`config.mk`:
```
export PLATFORM = asap7
export DESIGN_NAME = matrix_scan_ctrl
export DESIGN_NICKNAME = d
export VERILOG_FILES = /design/src/rtl/matrix_pkg.sv /design/src/rtl/matrix_scan_ctrl_if.sv /design/src/rtl/matrix_bank_store.sv /design/src/rtl/matrix_tick_gen.sv /design/src/rtl/matrix_scan_ctrl.sv
export SDC_FILE = /design/constraint.sdc
export NUM_CORES = 1
export LEC_CHECK = 0
export ABC_AREA = 1
export BUFFER_PORTS_ARGS = -buffer_cell BUFx2_ASAP7_75t_R
export CAP_MARGIN = 20
export CORE_ASPECT_RATIO = 1.5
export CORE_MARGIN = 1.5
export CORE_UTILIZATION = 41
export CORNER = TC
export CTS_CLUSTER_SIZE = 12
export DETAILED_ROUTE_END_ITERATION = 10
export SYNTH_ARGS = -nofsm -noshare
export SYNTH_HDL_FRONTEND = slang
export SYNTH_SLANG_ARGS = --single-unit
```
`constraint.sdc`:
```
# times in ps, capacitances in fF
create_clock -name clkI -period 395 [get_ports clkI]
set_clock_uncertainty 10 [all_clocks]
set_input_delay 19.75 -clock clkI [delete_from_list [all_inputs] [get_ports clkI]]
set_output_delay 19.75 -clock clkI [all_outputs]
set_load 2 [all_outputs]
```
`src/rtl/matrix_pkg.sv`:
```
// rtl/matrix_pkg.sv - shared sizes, scan FSM states and row-select helper
package matrix_pkg;

  localparam int ROWS   = 8;
  localparam int COLS   = 8;
  localparam int TICKS  = 8;
  localparam int ROW_W  = $clog2(ROWS);
  localparam int TICK_W = $clog2(TICKS);

  typedef enum logic {
    IDLE = 1'b0,
    SCAN = 1'b1
  } scan_state_e;

  // Active-low one-hot select for the given row index.
  function automatic logic [ROWS-1:0] row_sel_n(input logic [ROW_W-1:0] row);
    return ~({{(ROWS-1){1'b0}}, 1'b1} << row);
  endfunction

endpackage

```
`src/rtl/matrix_scan_ctrl_if.sv`:
```
// rtl/matrix_scan_ctrl_if.sv - back-bank write and bank-swap handshake bundle
interface matrix_scan_ctrl_if;
  import matrix_pkg::*;

  logic             wr_en;
  logic [ROW_W-1:0] wr_row;
  logic [COLS-1:0]  wr_data;
  logic             swap_req;
  logic             swap_ack;

  modport master (
    output wr_en,
    output wr_row,
    output wr_data,
    output swap_req,
    input  swap_ack
  );

  modport slave (
    input  wr_en,
    input  wr_row,
    input  wr_data,
    input  swap_req,
    output swap_ack
  );

endinterface

```
`src/rtl/matrix_bank_store.sv`:
```
// rtl/matrix_bank_store.sv - double-buffered 8x8 pixel banks with coalescing swap request
module matrix_bank_store
  import matrix_pkg::*;
(
  input  logic                clkI,
  input  logic                rstN,
  input  logic                i_swap_window,
  input  logic [ROW_W-1:0]    i_rd_row,
  output logic [COLS-1:0]     o_rd_data,
  matrix_scan_ctrl_if.slave   bus
);

  logic [COLS-1:0] r_bank [2][ROWS];
  logic            r_bank_sel;
  logic            r_pending;
  logic            r_swap_ack;
  logic            w_back;
  logic            w_swap_do;

  assign w_back    = ~r_bank_sel;
  assign w_swap_do = (r_pending || bus.swap_req) && i_swap_window;

  // Writes target the back bank as seen before any flip in the same cycle.
  always_ff @(posedge clkI or negedge rstN) begin
    if (!rstN) begin
      r_bank_sel <= 1'b0;
      r_pending  <= 1'b0;
      r_swap_ack <= 1'b0;
      for (int b = 0; b < 2; b++) begin
        for (int r = 0; r < ROWS; r++) begin
          r_bank[b][r] <= '0;
        end
      end
    end else begin
      r_swap_ack <= w_swap_do;
      r_pending  <= (r_pending || bus.swap_req) && !w_swap_do;
      if (w_swap_do) begin
        r_bank_sel <= ~r_bank_sel;
      end
      if (bus.wr_en) begin
        r_bank[w_back][bus.wr_row] <= bus.wr_data;
      end
    end
  end

  assign o_rd_data    = r_bank[r_bank_sel][i_rd_row];
  assign bus.swap_ack = r_swap_ack;

endmodule

```
`src/rtl/matrix_tick_gen.sv`:
```
// rtl/matrix_tick_gen.sv - pre/tick/row counter chain; holds at zero while not running
module matrix_tick_gen
  import matrix_pkg::*;
#(
  parameter int PRE = 125
) (
  input  logic              clkI,
  input  logic              rstN,
  input  logic              run,
  output logic              pre_last,
  output logic [TICK_W-1:0] tick,
  output logic [ROW_W-1:0]  row,
  output logic              frame_last
);

  localparam int PRE_W = (PRE > 1) ? $clog2(PRE) : 1;

  logic [PRE_W-1:0]  r_pre;
  logic [TICK_W-1:0] r_tick;
  logic [ROW_W-1:0]  r_row;
  logic              w_pre_last;
  logic              w_tick_last;

  assign w_pre_last  = (r_pre == PRE_W'(PRE - 1));
  assign w_tick_last = (r_tick == TICK_W'(TICKS - 1));

  always_ff @(posedge clkI or negedge rstN) begin
    if (!rstN) begin
      r_pre  <= '0;
      r_tick <= '0;
      r_row  <= '0;
    end else if (!run) begin
      r_pre  <= '0;
      r_tick <= '0;
      r_row  <= '0;
    end else if (w_pre_last) begin
      r_pre  <= '0;
      r_tick <= r_tick + TICK_W'(1);
      if (w_tick_last) begin
        r_row <= r_row + ROW_W'(1);
      end
    end else begin
      r_pre <= r_pre + PRE_W'(1);
    end
  end

  assign pre_last   = w_pre_last;
  assign tick       = r_tick;
  assign row        = r_row;
  assign frame_last = w_pre_last && w_tick_last && (r_row == ROW_W'(ROWS - 1));

endmodule

```
`src/rtl/matrix_scan_ctrl.sv`:
```
// rtl/matrix_scan_ctrl.sv - 8x8 LED matrix scanner with PWM brightness and double buffering
module matrix_scan_ctrl
  import matrix_pkg::*;
#(
  parameter int PRE = 125
) (
  input  logic       clkI,
  input  logic       rstN,
  input  logic       enable,
  input  logic [2:0] brightness,
  input  logic       wr_en,
  input  logic [2:0] wr_row,
  input  logic [7:0] wr_data,
  input  logic       swap_req,
  output logic       swap_ack,
  output logic       frame_start,
  output logic [7:0] matrix_row,
  output logic [7:0] matrix_col
);

  scan_state_e       r_state;
  scan_state_e       w_state_nxt;
  logic              w_run;
  logic              w_pre_last;
  logic              w_frame_last;
  logic              w_lit;
  logic              w_swap_window;
  logic [TICK_W-1:0] w_tick;
  logic [ROW_W-1:0]  w_row;
  logic [COLS-1:0]   w_front_row;
  logic              r_tick_first;
  logic              r_frame_start;
  logic [ROWS-1:0]   r_matrix_row;
  logic [COLS-1:0]   r_matrix_col;

  matrix_scan_ctrl_if u_bus ();

  assign u_bus.wr_en    = wr_en;
  assign u_bus.wr_row   = wr_row;
  assign u_bus.wr_data  = wr_data;
  assign u_bus.swap_req = swap_req;
  assign swap_ack       = u_bus.swap_ack;

  always_ff @(posedge clkI or negedge rstN) begin
    if (!rstN) begin
      r_state <= IDLE;
    end else begin
      r_state <= w_state_nxt;
    end
  end

  always_comb begin
    w_state_nxt = r_state;
    case (r_state)
      IDLE:    if (enable)  w_state_nxt = SCAN;
      SCAN:    if (!enable) w_state_nxt = IDLE;
      default: w_state_nxt = IDLE;
    endcase
  end

  // Dropping enable blanks from the very next output cycle, not one later.
  assign w_run         = (r_state == SCAN) && enable;
  assign w_lit         = w_run && (w_tick != '0) && (w_tick <= brightness);
  assign w_swap_window = (r_state == IDLE) || ((r_state == SCAN) && w_frame_last);

  matrix_tick_gen #(
    .PRE (PRE)
  ) u_tick_gen (
    .clkI       (clkI),
    .rstN       (rstN),
    .run        (w_run),
    .pre_last   (w_pre_last),
    .tick       (w_tick),
    .row        (w_row),
    .frame_last (w_frame_last)
  );

  matrix_bank_store u_bank_store (
    .clkI          (clkI),
    .rstN          (rstN),
    .i_swap_window (w_swap_window),
    .i_rd_row      (w_row),
    .o_rd_data     (w_front_row),
    .bus           (u_bus.slave)
  );

  // r_tick_first marks the first prescaler cycle of the current tick.
  always_ff @(posedge clkI or negedge rstN) begin
    if (!rstN) begin
      r_tick_first  <= 1'b1;
      r_frame_start <= 1'b0;
      r_matrix_row  <= '1;
      r_matrix_col  <= '1;
    end else begin
      r_tick_first  <= !w_run || w_pre_last;
      r_frame_start <= w_run && r_tick_first && (w_row == '0) && (w_tick == '0);
      if (w_lit) begin
        r_matrix_row <= row_sel_n(w_row);
        r_matrix_col <= ~w_front_row;
      end else begin
        r_matrix_row <= '1;
        r_matrix_col <= '1;
      end
    end
  end

  assign frame_start = r_frame_start;
  assign matrix_row  = r_matrix_row;
  assign matrix_col  = r_matrix_col;

endmodule

```
`asap7_excerpts/config.mk`:
```
# Some lines of asap7/config.mk
# The design's config.mk overrides what is set with ?=.
export DONT_USE_CELLS          = *x1p*_ASAP7* *xp*_ASAP7*
export DONT_USE_CELLS          += SDF* ICG*
export PLACE_DENSITY ?= 0.60
export MIN_ROUTING_LAYER       ?= M2
export MIN_CLK_ROUTING_LAYER   ?= M4
export MAX_ROUTING_LAYER       ?= M7
```
`asap7_excerpts/tech.lef`:
```
# Some lines of asap7/lef/asap7_tech_1x_201209.lef
LAYER M1
  TYPE ROUTING ;
  DIRECTION VERTICAL ;
  PITCH 0.036 ;
  WIDTH 0.018 ;
END M1
LAYER M2
  TYPE ROUTING ;
  DIRECTION HORIZONTAL ;
  WIDTH 0.018 ;
  PITCH 0.045 0.036 ;
END M2
LAYER M3
  TYPE ROUTING ;
  DIRECTION VERTICAL ;
  PITCH 0.036 ;
  WIDTH 0.018 ;
END M3
LAYER M4
  TYPE ROUTING ;
  DIRECTION HORIZONTAL ;
  PITCH 0.048 ;
  WIDTH 0.024 ;
END M4
LAYER M5
  TYPE ROUTING ;
  DIRECTION VERTICAL ;
  PITCH 0.048 ;
  WIDTH 0.024 ;
END M5
LAYER M6
  TYPE ROUTING ;
  DIRECTION HORIZONTAL ;
  PITCH 0.064 ;
  WIDTH 0.032 ;
END M6
LAYER M7
  TYPE ROUTING ;
  DIRECTION VERTICAL ;
  PITCH 0.064 ;
  WIDTH 0.032 ;
  TYPE ROUTING ;
  DIRECTION VERTICAL ;
END M7
# Some lines of asap7/lef/asap7sc7p5t_28_R_1x_220121a.lef
SITE asap7sc7p5t
  CLASS CORE ;
  SIZE 0.054 BY 0.270 ;
END asap7sc7p5t
```
`asap7_excerpts/setRC.tcl`:
```
# Some lines of asap7/setRC.tcl
# kohm/um and fF/um, for estimates until the routed wires are extracted.
set_layer_rc -layer M2 -resistance 4.62311E-02 -capacitance 1.84542E-01
set_layer_rc -layer M3 -resistance 3.63251E-02 -capacitance 1.53955E-01
set_layer_rc -layer M4 -resistance 2.03083E-02 -capacitance 1.89434E-01
set_layer_rc -layer M5 -resistance 1.93005E-02 -capacitance 1.71593E-01
set_layer_rc -layer M6 -resistance 1.18619E-02 -capacitance 1.76146E-01
set_layer_rc -layer M7 -resistance 1.25311E-02 -capacitance 1.47030E-01
set_wire_rc -signal -resistance 3.23151E-02 -capacitance 1.73323E-01
set_wire_rc -clock -resistance 5.13971E-02 -capacitance 1.44549E-01
```
`asap7_excerpts/cells.lib`:
```
/* Parts of the Liberty data used for synthesis and timing (excerpt, values as in the source). It
   holds, for a selection of cell families, the type with the most instances after synthesis of the
   first run. It also covers part of the worst setup path after synthesis of the first run. Delay
   tables are given for some arcs of that path. All files have the units and conditions of the
   first. Other cells, attributes and tables are omitted. */
/* asap7/lib/NLDM/asap7sc7p5t_OA_RVT_TT_nldm_211120.lib.gz */
library (asap7sc7p5t_OA_RVT_TT_nldm_211120) {
  delay_model : table_lookup;
  capacitive_load_unit (1,ff);
  leakage_power_unit : "1pW";
  time_unit : "1ps";
  voltage_unit : "1V";
  input_threshold_pct_fall : 50;
  input_threshold_pct_rise : 50;
  nom_temperature : 25;
  nom_voltage : 0.7;
  output_threshold_pct_fall : 50;
  output_threshold_pct_rise : 50;
  slew_lower_threshold_pct_fall : 10;
  slew_lower_threshold_pct_rise : 10;
  slew_upper_threshold_pct_fall : 90;
  slew_upper_threshold_pct_rise : 90;
  operating_conditions (PVT_0P7V_25C) {
    process : 1;
    temperature : 25;
    voltage : 0.7;
  }
  cell (OAI21x1_ASAP7_75t_R) {
    area : 0.11664;
    leakage_power () {
      value : 140.085;
    }
    pin (Y) {
      direction : output;
      function : "(!A1 * !A2) + (!B)";
    }
    pin (A1) {
      direction : input;
      capacitance : 1.1124;
      rise_capacitance : 1.1124;
      fall_capacitance : 1.09705;
    }
    pin (A2) {
      direction : input;
      capacitance : 0.952497;
      rise_capacitance : 0.952497;
      fall_capacitance : 0.952422;
    }
    pin (B) {
      direction : input;
      capacitance : 1.25069;
      rise_capacitance : 1.24855;
      fall_capacitance : 1.25069;
    }
  }
}
/* asap7/lib/NLDM/asap7sc7p5t_SEQ_RVT_TT_nldm_220123.lib */
library (asap7sc7p5t_SEQ_RVT_TT_nldm_220123) {
  lu_table_template (delay_template_7x7) {
    variable_1 : input_net_transition;
    variable_2 : total_output_net_capacitance;
  }
  cell (DFFASRHQNx1_ASAP7_75t_R) {
    area : 0.37908;
    leakage_power () {
      value : 288.555;
    }
    pin (QN) {
      direction : output;
      function : "IQN";
      timing () {
        related_pin : "CLK";
        timing_sense : non_unate;
        timing_type : rising_edge;
        cell_fall (delay_template_7x7) {
          index_1 ("5, 10, 20, 40, 80, 160, 320");
          index_2 ("0.72, 1.44, 2.88, 5.76, 11.52, 23.04, 46.08");
          values ( \
            "52.3163, 58.133, 67.2161, 80.6453, 102.26, 141.037, 216.121", \
            "54.0278, 59.8579, 68.9454, 82.3745, 103.994, 142.767, 217.848", \
            "57.3852, 63.2169, 72.3062, 85.7377, 107.359, 146.133, 221.215", \
            "63.0432, 68.8819, 77.9739, 91.4094, 113.046, 151.79, 226.828", \
            "71.2421, 77.1001, 86.1947, 99.6339, 121.274, 160.028, 235.072", \
            "82.509, 88.3227, 97.4044, 110.844, 132.466, 171.227, 246.26", \
            "97.6352, 103.419, 112.47, 125.896, 147.549, 186.348, 261.403" \
          );
        }
      }
    }
    pin (CLK) {
      direction : input;
      capacitance : 0.462899;
      rise_capacitance : 0.462899;
      fall_capacitance : 0.461096;
    }
    pin (D) {
      direction : input;
      capacitance : 0.561679;
      rise_capacitance : 0.561679;
      fall_capacitance : 0.558755;
    }
    pin (RESETN) {
      direction : input;
      capacitance : 0.73979;
      rise_capacitance : 0.73979;
      fall_capacitance : 0.737324;
    }
    pin (SETN) {
      direction : input;
      capacitance : 1.07945;
      rise_capacitance : 1.07724;
      fall_capacitance : 1.07945;
    }
    ff (IQN,IQNN) {
      clear : "!SETN";
      clocked_on : "CLK";
      next_state : "!D";
      preset : "!RESETN";
    }
  }
}
/* asap7/lib/NLDM/asap7sc7p5t_SIMPLE_RVT_TT_nldm_211120.lib.gz */
library (asap7sc7p5t_SIMPLE_RVT_TT_nldm_211120) {
  lu_table_template (delay_template_7x7_x1) {
    variable_1 : input_net_transition;
    variable_2 : total_output_net_capacitance;
  }
  cell (NAND2x1_ASAP7_75t_R) {
    area : 0.08748;
    leakage_power () {
      value : 91.2355;
    }
    pin (Y) {
      direction : output;
      function : "(!A) + (!B)";
    }
    pin (A) {
      direction : input;
      capacitance : 0.990183;
      rise_capacitance : 0.990183;
      fall_capacitance : 0.953971;
    }
    pin (B) {
      direction : input;
      capacitance : 0.990331;
      rise_capacitance : 0.988843;
      fall_capacitance : 0.990331;
    }
  }
  cell (NOR2x1_ASAP7_75t_R) {
    area : 0.08748;
    leakage_power () {
      value : 82.0628;
    }
    pin (Y) {
      direction : output;
      function : "(!A * !B)";
      timing () {
        related_pin : "A";
        timing_sense : negative_unate;
        timing_type : combinational;
        cell_fall (delay_template_7x7_x1) {
          index_1 ("5, 10, 20, 40, 80, 160, 320");
          index_2 ("0.72, 1.44, 2.88, 5.76, 11.52, 23.04, 46.08");
          values ( \
            "8.83461, 11.2902, 16.0554, 25.5098, 44.2262, 81.657, 156.35", \
            "10.4794, 12.9493, 17.715, 27.2421, 45.9406, 83.2895, 157.99", \
            "13.661, 16.4268, 21.2972, 30.6636, 49.3392, 86.7716, 161.498", \
            "18.1092, 21.9899, 28.065, 37.7846, 56.781, 93.8669, 168.34", \
            "24.4864, 29.4085, 37.7984, 50.833, 71.2877, 108.57, 182.611", \
            "33.0952, 39.8485, 51.2644, 69.1063, 96.1583, 137.733, 211.773", \
            "45.3213, 54.3711, 69.6452, 93.8672, 130.264, 186.34, 269.013" \
          );
        }
      }
    }
    pin (A) {
      direction : input;
      capacitance : 1.00136;
      rise_capacitance : 0.963743;
      fall_capacitance : 1.00136;
    }
    pin (B) {
      direction : input;
      capacitance : 1.01718;
      rise_capacitance : 1.01718;
      fall_capacitance : 1.01471;
    }
  }
}
```
# == The excerpt's cells in the synthesized netlist of the first run ==
# synth_cells_by_type
cell,n,area_um2
NAND2x1,270,23.620
DFFASRHQNx1,163,61.790
OAI21x1,115,13.414
NOR2x1,67,5.861
other types (26),307,33.213
total,922,137.898

# == Slew, load and delay along the worst setup path after synthesis of the first run ==
# Ideal clock, no wire load.
# synth_path_start
path_type,register to register
launch_clock_arrival_ps,0.0
# synth_path_arcs
cell,arc,edges,in_slew_ps,fanout,load_fF,arc_delay_ps
DFFASRHQNx1,CLK->QN,rise->fall,0.0,5,4.49,73.0
OR2x2,A->Y,fall->fall,48.4,1,0.99,32.2
NAND2x1,B->Y,fall->rise,10.6,1,2.05,15.9
NOR2x2,B->Y,rise->fall,27.7,3,3.58,18.2
NAND3x1,A->Y,fall->rise,19.3,7,6.75,39.3
NOR2x1,A->Y,rise->fall,74.8,1,1.93,31.2
NOR2x2,A->Y,fall->rise,32.6,1,0.56,13.1
# synth_capture
arrival_time_ps,222.9
t_required_ps,362.3
setup_slack_ps,139.4

==> flow_metrics.tcl, run 1 <==
set metrics [dict create \
    worst_slew_pin_slew_ps 217 \
    crit_path_end "matrix_col[5]$_DFF_PN1_" \
    finalSetupViolCount 0 \
    final.min_clock_period_ps 322 \
    synth_flop_cell "DFFASRHQNx1" \
    num_rows 82 \
    synth_area_per_cell_um2 0.150 \
    criticalPathCategory "flip-flop to flip-flop" \
    status "finished clean" \
    ys_seq_elements 163 \
    cp_cell_sequence "NOR2x2 > NAND3x1 > NAND2x1 > NOR2x1 > NOR2x1 > NOR2x2" \
    drc_errors 0 \
    dp_worst_setup_slack_ps 73.9 \
    slew_headroom_pct 32.2 \
    core_um2 331 \
    cp.buffers_inverters 0 \
    rsz0062_at_grt "no" \
    dr.pass1.iters 3 \
    cts_sinks 163 \
    ir_worst_vdd_mv 4.37 \
    tns_ps 0 \
    r2r_cells 6 \
    worstPathArrival_ps 368 \
    end_kind "flip-flop" \
    crit_path_start "u_tick_gen.row[1]$_DFFE_PN0P_" \
    cts.htree.levels 4 \
    slowest_stage "DFFASRHQNx1" \
    numCtsBuffers 17 \
    die_w_um 18.0 \
    clk_latency_ps 82 \
    maxCapViolations 0 \
    ys_seq_area_share_pct 44.8 \
    ctsRootBufferMaster "BUFx8" \
    worst-path-stages 6 \
    syn_area_um2 138 \
    m4_wirelength_um 153 \
    multi_input_area_um2 65.4 \
    postLayoutCoreUtil_pct 47.2 \
    diodes 0 \
    start_util_pct 41.6 \
    grtUsagem3_pct 16.8 \
    worst_slack_ps 73.3 \
    busiest_layer "M3" \
    dieArea_um2 458 \
    powerDensity_mw_per_mm2 11700 \
    rr_startpoint "u_tick_gen.row[1]$_DFFE_PN0P_" \
    max_freq_mhz 3110 \
    vias_per_cell 6.47 \
    fill_cells 1764 \
    area_delta_synth_final_pct 13.3 \
    start_kind "flip-flop" \
    grt_max_degree 80 \
    synth_async_sr_flop_share_pct 100 \
    syn_inst 922 \
    ys_warn_count 1 \
    yosys.cell_types.count 30 \
    clkTransAtPathRegs_ps 14 \
    wirelength_mm 2.71 \
    first_global_vias 7752 \
    cp.required_ps 441 \
    report.power.total_mw 1.83 \
    ant_nets 0 \
    io_buffers 36 \
    regToRegSetupSlack_ps 73 \
    m4_usage_pct 1.94 \
    drt_first_iter_violations 141 \
    drt-wirelength-per-cell_um 2.10 \
    hold_path.class "input pin to flip-flop" \
    clock_path_buffers 2 \
    route.m3.wl_mm 1.51 \
    layout.nets 1132 \
    grt_usage_pct 7.46 \
    worstPathMaxFanout 14 \
    rr_endpoint "matrix_col[5]$_DFF_PN1_" \
    cts_setup_buffers 0 \
    critPathMaxStageDelay_ps 104 \
    grt.overflow.total 0 \
    drv_slew 0 \
    drive_above_1_share_pct 14.1 \
    die_h_um 25.5 \
    dp_hpwl_mm 1.88 \
    wl_m2_um 999 \
    hold_viol_final 0 \
    regArea_um2 61.8 \
    use_m2_pct 15.6 \
    leakage_nw 106 \
    grt_pass1_wl_mm 4.25 \
    gp_congestion 0.538 \
    fin_crit_sh_pct 81.4 \
    critPathTopFamily "simple AND/OR/NAND/NOR gates" \
    whs_path_depth 4 \
    cts_tree "done" \
    io_pins 37 \
    vias 8342 \
]
-- area by class of cell --
cell class                      count  share of cell area [%]
Multi-Input combinational cell    632                    41.8
Sequential cell                   163                    39.5
Clock buffer                       29                    4.82
Tie cell                          163                    4.56
Timing Repair Buffer               84                    4.42
Tap cell                          164                    3.06
Inverter                           52                    1.59
Clock inverter                      3                   0.159
-- kinds of logic (layout without fill, tap and decap cells) --
group / Yosys count / after routing / synth area share [%]
AOI/OAI and AO/OA: 156 / 156 / 12.7
xor gates and xnor gates: 1 / 1 / 0.116
buffers and inverters: 126 / 168 / 7.75
DFF: 163 / 163 / 44.8
other: 1 / 163 / 0.0317
and+or+nand+nor: 475 / 475 / 34.6
-- registers in the layout, summed over array words and instances, names as in the netlist --
register / cells
u_bank_store.r_bank: 128
matrix_col: 8
matrix_row: 8
u_tick_gen.r_pre: 7
u_tick_gen.row: 3
u_tick_gen.tick: 3
frame_start: 1
r_state: 1
r_tick_first: 1
u_bank_store.bus.swap_ack: 1
u_bank_store.r_bank_sel: 1
u_bank_store.r_pending: 1
-- power breakdown --
part,switching (mW),total (mW),leakage [nW],internal [mW]
Sequential,0.140,0.796,28.9,0.656
Clock,0.208,0.609,11.9,0.401
Combinational,0.246,0.423,65.3,0.177
Total,0.594,1.83,106,1.23
-- through the flow --
stage                     hold slack (ps)  area, µm²  std cells
final                                3.43        156       1290
after CTS                           0.513        156       1289
after detailed placement             17.1        147       1238
after global routing                0.338        156       1290
after floorplan                     -16.9        145       1084
after global placement               16.7        147       1238
-- routing by layer --
metal,vias up,share of wire [%]
M1,3135,-
M3,286,56
M7,-,0
M5,0,1.4
M6,0,0
M4,32,5.7
M2,4889,37
-- worst min-delay path, cell delays in order --
cell     delay (ps)
BUFx2            15
BUFx2            39
NAND2x1          26
OAI21x1           9
-- cell usage in the layout, fill, tap and decap left out --
master         n
BUFx2         56
NAND3x1       59
BUFx8          4
INVx4          5
BUFx16f       16
INVx1         47
AND5x1         1
INVx5          1
TIEHIx1      163
NAND2x1      270
OR3x1         10
OAI21x1      115
OAI22x1        1
OR2x2          3
NOR2x2        11
BUFx6f         4
NAND2x2       11
BUFx4          1
BUFx3         23
AOI21x1       11
NOR2x1        67
BUFx10         9
DFFASRHQNx1  163
OA21x2         4
AND3x1        29
AND3x4         1
AO21x1        24
AOI22x1        1
AND2x2         7
INVx2          1
XOR2x2         1
NOR3x1         6
INVx3          1
-- worst min path at each step --
stage / slack, ps / end / start
global placement: 17 / r_state$_DFF_PN0_ / enable
global route: 0.3 / matrix_col[4]$_DFF_PN1_ / rstN
CTS: 0.5 / u_bank_store.r_bank[70]$_DFFE_PN0P_ / wr_data[6]
floorplan: -17 / matrix_col[0]$_DFF_PN1_ / rstN
detailed placement: 17 / r_state$_DFF_PN0_ / enable
finish: 3 / u_bank_store.r_bank[103]$_DFFE_PN0P_ / wr_data[7]
-- synthesized netlist by cell type, types with 3 or more instances --
library cell | n | area share, %
NOR3x1 | 6 | 0.70
BUFx3 | 23 | 1.5
AND3x1 | 29 | 1.8
BUFx2 | 21 | 1.1
AND2x2 | 7 | 0.44
OAI21x1 | 115 | 9.7
NOR2x1 | 67 | 4.3
INVx1 | 47 | 1.5
NAND2x1 | 270 | 17
OA21x2 | 4 | 0.30
BUFx12f | 6 | 1.1
INVx4 | 3 | 0.19
AO21x1 | 24 | 1.5
DFFASRHQNx1 | 163 | 45
OR3x1 | 10 | 0.63
AOI21x1 | 11 | 0.93
NAND3x1 | 59 | 6.9
NOR2x2 | 11 | 1.2
BUFx4f | 14 | 1.2
OR2x2 | 3 | 0.19
NAND2x2 | 11 | 1.2
BUFx6f | 10 | 1.1
-- what timing repair did --
action,CTS,global route
hold buffers,19,1
hold endpoints to repair,175,1
endpoints found under the setup margin,0,0
gates resized for setup,0,0
No activity file was read; power rests on OpenSTA's default activity.
==> run 2, diff against run 1 <==
==> constraint.sdc (replaced) <==
# times in ps, capacitances in fF
create_clock -name clkI -period 260 [get_ports clkI]
set_clock_uncertainty 10 [all_clocks]
set_input_delay 13 -clock clkI [delete_from_list [all_inputs] [get_ports clkI]]
set_output_delay 13 -clock clkI [all_outputs]
set_load 2 [all_outputs]
==> run 2 against run 1 <==
  * The flow now finishes with violations (negative setup slack)
  * Register-to-register slack lost 81 ps
  * Total power is 52% higher
  * Sequential share of layout area shrank 2.0 points
  * Utilization rose by 2.5 points
  * Fmax rose by 20%
  * Clock power up 44%
  * Global-route usage is 0.077 points higher
  * Final cell count increased by 5.4%
  * Combinational power rose by 64%
  * Final area increased by 5.3%
  * Setup slack got worse by 81 ps
  * Routed wire length grew 2.1%
  * Highest routed layer unchanged
==> flow_metrics.tcl, run 2 (synthesized netlist as in run 1, its figures left out) <==
set metrics [dict create \
    status "complete, but fails checks" \
    violations "negative setup slack" \
    io_buffers 36 \
    drc_errors 0 \
    regToRegSetupSlack_ps -7 \
    postLayoutCoreUtil_pct 49.7 \
    slew_headroom_pct 34.2 \
    dp_worst_setup_slack_ps -0.239 \
    criticalPathCategory "flip-flop to flip-flop" \
    placedInstanceArea_um2 153 \
    power.switching_mw 0.901 \
    cp.required_ps 306 \
    num_rows 82 \
    grt_max_degree 38 \
    layout.nets 1203 \
    most-common-layout-cells "269 x NAND2x1, 163 x DFFASRHQNx1, 163 x TIEHIx1" \
    fin_crit_sh_pct 103 \
    diodes 0 \
    finalSetupViolCount 16 \
    hold_path.class "input pin to flip-flop" \
    seqPwrFrac_pct 43.5 \
    maxCapViolations 0 \
    fill_cells 1794 \
    final.min_clock_period_ps 267 \
    vias 8633 \
    end_kind "flip-flop" \
    worst_slack_ps -7.49 \
    dieArea_um2 458 \
    wirelength_mm 2.76 \
    stdcell_count 1360 \
    cts_sinks 163 \
    first_global_vias 7966 \
    worst_slew_pin_slew_ps 210 \
    drv_slew 0 \
    die_h_um 25.5 \
    ant_nets 0 \
    gp_congestion 0.541 \
    dp_hpwl_mm 1.98 \
    max_freq_mhz 3740 \
    ctsRootBufferMaster "BUFx8" \
    cp_cell_sequence "BUFx6f > BUFx6f > NAND2x1 > NAND3x2 > NAND2x1 > NOR2x1 > NOR2x1 > NOR2x2" \
    start_kind "flip-flop" \
    rsz0062_at_grt "yes" \
    clock_path_buffers 2 \
    grt_pass1_wl_mm 4.31 \
    leakage_nw 123 \
    io_pins 37 \
    clkTransAtPathRegs_ps 12 \
    drive_above_1_share_pct 19.5 \
    critPathMaxStageDelay_ps 71 \
    grt_usage_pct 7.54 \
    slowest_stage "DFFASRHQNx1" \
    worstPathArrival_ps 314 \
    drt_first_iter_violations 128 \
    hold_viol_final 0 \
    layout_commonest_cell "NAND2x1" \
    core_um2 331 \
    fin_area_um2 165 \
    worstPathMaxFanout 13 \
    drt-wirelength-per-cell_um 2.03 \
    p_int_mw 1.88 \
    swShare_pct 32.4 \
    dr.pass1.iters 3 \
    whs_ps 2.10 \
    cts_tree "done" \
    area_delta_synth_final_pct 19.3 \
    vias_per_cell 6.35 \
    cts.htree.levels 4 \
    dpl.cell_count 1283 \
    clk_latency_ps 79 \
    regMostFlops "u_bank_store.r_bank" \
    die_w_um 18.0 \
    pwr-share-clk_pct 31.6 \
    largest_register_ffs 128 \
    comb_power_share_pct 24.9 \
    powerDensity_mw_per_mm2 16900 \
    numCtsBuffers 17 \
    ir_worst_vdd_mv 6.24 \
    start_util_pct 41.6 \
    grt.overflow.total 0 \
]
run 2: per-stage QoR:
| step | setup TNS (ps) | total power, mW |
|---|---|---|
| after floorplan | 0 | 1.80 |
| after global placement | 0 | 1.89 |
| after detailed placement | -0.275 | 1.90 |
| after CTS | -20.4 | 2.80 |
| after global routing | -527 | 2.87 |
| final | -31.3 | 2.78 |
run 2: cell type report:
class | count | area (µm²) | area share (%)
multi-input cells | 632 | 65.8 | 40.0
flip-flops and latches | 163 | 61.8 | 37.6
repair buffers | 155 | 15.1 | 9.17
clock buffers | 30 | 7.33 | 4.46
tie cells | 163 | 7.13 | 4.33
well taps | 164 | 4.78 | 2.91
inverters | 52 | 2.51 | 1.52
clock inverters | 1 | 0.0729 | 0.0443
run 2: final timing paths:
kind,cells past startpoint,from,end
min in group asynchronous,5,rstN,u_bank_store.r_bank[3]$_DFFE_PN0P_
max in group asynchronous,5,rstN,matrix_row[0]$_DFF_PN1_
hold reg to reg,1,u_bank_store.r_bank[102]$_DFFE_PN0P_,u_bank_store.r_bank[102]$_DFFE_PN0P_
hold / removal,6,brightness[0],matrix_col[6]$_DFF_PN1_
setup reg to reg,8,u_bank_store.r_bank_sel$_DFFE_PN0P_,matrix_col[0]$_DFF_PN1_
setup / recovery,8,u_bank_store.r_bank_sel$_DFFE_PN0P_,matrix_col[0]$_DFF_PN1_
run 2: repair_timing:
action	in CTS	in global routing
cloned	0	0
hold buffers	31	0
pin swaps	0	5
hold endpoints to repair	182	0
setup endpoints to repair	5	110
setup buffers	0	15
gates resized for setup	1	8
run 2: layer usage:
| layer | wire length, µm | global-route usage, % | part of all wire (%) | vias up |
|---|---|---|---|---|
| M6 | 0 | 0 | 0 | 0 |
| M5 | 41 | 1.72 | 1.5 | 0 |
| M7 | 0 | 0 | 0 | - |
| M4 | 152 | 1.59 | 5.5 | 35 |
| M3 | 1540 | 17.1 | 56 | 286 |
| M1 | - | - | - | 3273 |
| M2 | 1030 | 16.0 | 37 | 5039 |
run 2: power by group through the flow:
| stage | Clock, mW | Combinational, mW | Sequential, mW |
|---|---|---|---|
| final | 0.880 | 0.694 | 1.21 |
| after global routing | 0.914 | 0.733 | 1.23 |
| after CTS | 0.893 | 0.691 | 1.21 |
| after detailed placement | 0 | 0.678 | 1.23 |
| after global placement | 0 | 0.672 | 1.22 |
| after floorplan | 0 | 0.602 | 1.20 |
run 2: critical path, delay by kind of cell, from the launching register on:
family                 cells  cell delay [ps]
DFF                        1               71
and+or+nand+nor            6               97
buffers and inverters      2               60
==> run 3, diff against run 2 <==
==> constraint.sdc (replaced) <==
# times in ps, capacitances in fF
create_clock -name clkI -period 300 [get_ports clkI]
set_clock_uncertainty 10 [all_clocks]
set_input_delay 15 -clock clkI [delete_from_list [all_inputs] [get_ports clkI]]
set_output_delay 15 -clock clkI [all_outputs]
set_load 2 [all_outputs]
==> run 3 against run 2 <==
  * Largest power group unchanged
  * Final area shrank 3.3%
  * Routed wire length up 0.58%
  * Highest routed layer unchanged
  * The run now ends clean
  * Global-route usage about the same
  * Sequential power fell by 13%
  * Critical path type unchanged
  * Largest cell class unchanged
  * Die area stayed put
==> flow_metrics.tcl, run 3 (synthesized netlist as in run 1, its figures left out) <==
set metrics [dict create \
    status "finished clean" \
    criticalPathCategory "flip-flop to flip-flop" \
    maxCapViolations 0 \
    fin_crit_sh_pct 93.3 \
    worst-path-stages 8 \
    fill_cells 1781 \
    cp.required_ps 350 \
    route.m3.wl_mm 1.55 \
    ctsRootBufferMaster "BUFx8" \
    finalSetupViolCount 0 \
    rr_endpoint "matrix_col[2]$_DFF_PN1_" \
    clock_path_buffers 2 \
    ant_nets 0 \
    core_um2 331 \
    hold_start "wr_data[0]" \
    clk_latency_ps 82 \
    report.power.total_mw 2.37 \
    rr_startpoint "u_tick_gen.row[1]$_DFFE_PN0P_" \
    drt-wirelength-per-cell_um 2.12 \
    grt_max_degree 80 \
    area_delta_synth_final_pct 15.4 \
    m4_wirelength_um 132 \
    dieArea_um2 458 \
    worst_slew_pin_slew_ps 171 \
    die_h_um 25.5 \
    worstPathMaxFanout 14 \
    drc_errors 0 \
    whs_ps 0.901 \
    max_freq_mhz 3570 \
    diodes 0 \
    crit_path_start "u_tick_gen.row[1]$_DFFE_PN0P_" \
    worst_slack_ps 20.0 \
    start_util_pct 41.6 \
    regToRegSetupSlack_ps 20 \
    powerDensity_mw_per_mm2 14900 \
    drt_first_iter_violations 106 \
    final.min_clock_period_ps 280 \
    leakage_nw 113 \
    start_kind "flip-flop" \
    slew_headroom_pct 46.4 \
    most-common-layout-cells "269 x NAND2x1, 163 x DFFASRHQNx1, 163 x TIEHIx1" \
    grt.overflow.total 0 \
    dpl.cell_count 1243 \
    vias 8440 \
    hold_path.class "input pin to flip-flop" \
    grt_usage_pct 7.56 \
    hold_viol_final 0 \
    num_rows 82 \
    critPathTopFamily "simple AND/OR/NAND/NOR gates" \
    stdcell_count 1312 \
    largest_register_ffs 128 \
    tns_ps 0 \
    end_kind "flip-flop" \
    grt_pass1_wl_mm 4.29 \
    rsz0062_at_grt "no" \
    clkTransAtPathRegs_ps 13 \
    numCtsBuffers 17 \
    dr.pass1.iters 3 \
    critPathMaxStageDelay_ps 55 \
    layout_commonest_cell "NAND2x1" \
    cts_sinks 163 \
    io_buffers 36 \
    io_pins 37 \
    ir_worst_vdd_mv 6.05 \
    layout.nets 1154 \
    slowest_stage "DFFASRHQNx1" \
    cts_tree "done" \
    drive_above_1_share_pct 15.9 \
    cp_cell_sequence "BUFx3 > INVx4 > NOR2x2 > NAND3x1 > NAND2x1 > NOR2x1 > NOR2x1 > NOR2x2" \
    die_w_um 18.0 \
    dp_worst_setup_slack_ps 7.49 \
    first_global_vias 7777 \
    wl_m2_mm 1.05 \
    cts.htree.levels 4 \
    worstPathArrival_ps 330 \
    regMostFlops "u_bank_store.r_bank" \
    dp_hpwl_mm 1.90 \
    r2r_cells 8 \
    crit_path_end "matrix_col[2]$_DFF_PN1_" \
    cp.buffers_inverters 2 \
    drv_slew 0 \
    wirelength_mm 2.78 \
    vias_per_cell 6.43 \
    gp_congestion 0.548 \
]
==> run 3: cell count changes in the layout (fill, tap and decap cells not counted), moves of 3 or more <==
cell and delta:
BUFx6f -10, BUFx8 -7, NAND3x1 +3, BUFx2 -8, NAND3x2 -3, BUFx3 -33
INVx4 +3, INVx3 +6
==> run 3: worst min path at each step <==
stage                                     endpoint  slack [ps]  depth (start not counted)
2_1_floorplan              matrix_col[0]$_DFF_PN1_         -22                          0
3_3_place_gp                     r_state$_DFF_PN0_          13                          1
3_5_place_dp                     r_state$_DFF_PN0_          13                          1
4_1_cts        u_bank_store.r_bank[88]$_DFFE_PN0P_        0.02                          4
5_1_grt        u_bank_store.r_bank[38]$_DFFE_PN0P_           1                          5
6_report       u_bank_store.r_bank[88]$_DFFE_PN0P_         0.9                          4
==> run 3: metrics by stage <==
step	area, µm²	util, %
after global routing	159	48.0
final	159	48.0
after global placement	149	45.0
after floorplan	145	-
after CTS	158	47.6
after detailed placement	149	45.0
==> run 3: routing by layer <==
| metal | vias up | global-route usage, % | part of all wire (%) |
|---|---|---|---|
| M5 | 0 | 1.72 | 1.5 |
| M6 | 0 | 0 | 0 |
| M7 | - | 0 | 0 |
| M4 | 31 | 1.75 | 4.8 |
| M2 | 4976 | 16.0 | 38 |
| M1 | 3179 | - | - |
| M3 | 254 | 17.0 | 56 |
==> run 3: report_power, final <==
group          switching [mW]  internal (mW)  leakage, nW
Combinational           0.337          0.250         73.4
Sequential              0.184          0.864         28.9
Clock                   0.292          0.444         10.6
Total                   0.813           1.56          113
==> run 3: timing repair <==
item,in CTS,in global routing
setup endpoints to repair,0,33
endpoints found under the hold margin,244,1
setup buffers,0,10
hold buffers,25,1
gates resized for setup,0,1
==> run 3: worst min-delay path: stages <==
cell and delay (ps):
BUFx2 15, BUFx2 37, NAND2x1 26, OAI21x1 8
==> run 3: layout make-up <==
cell class                 count  area, µm²  area share (%)
tie                          163       7.13            4.48
multi-input combinational    632       65.4            41.1
inverter                      52       2.48            1.56
sequential                   163       61.8            38.8
tap                          164       4.78            3.01
timing repair buffer         106       10.5            6.60
clock inverter                11      0.889           0.559
clock buffer                  21       6.09            3.83
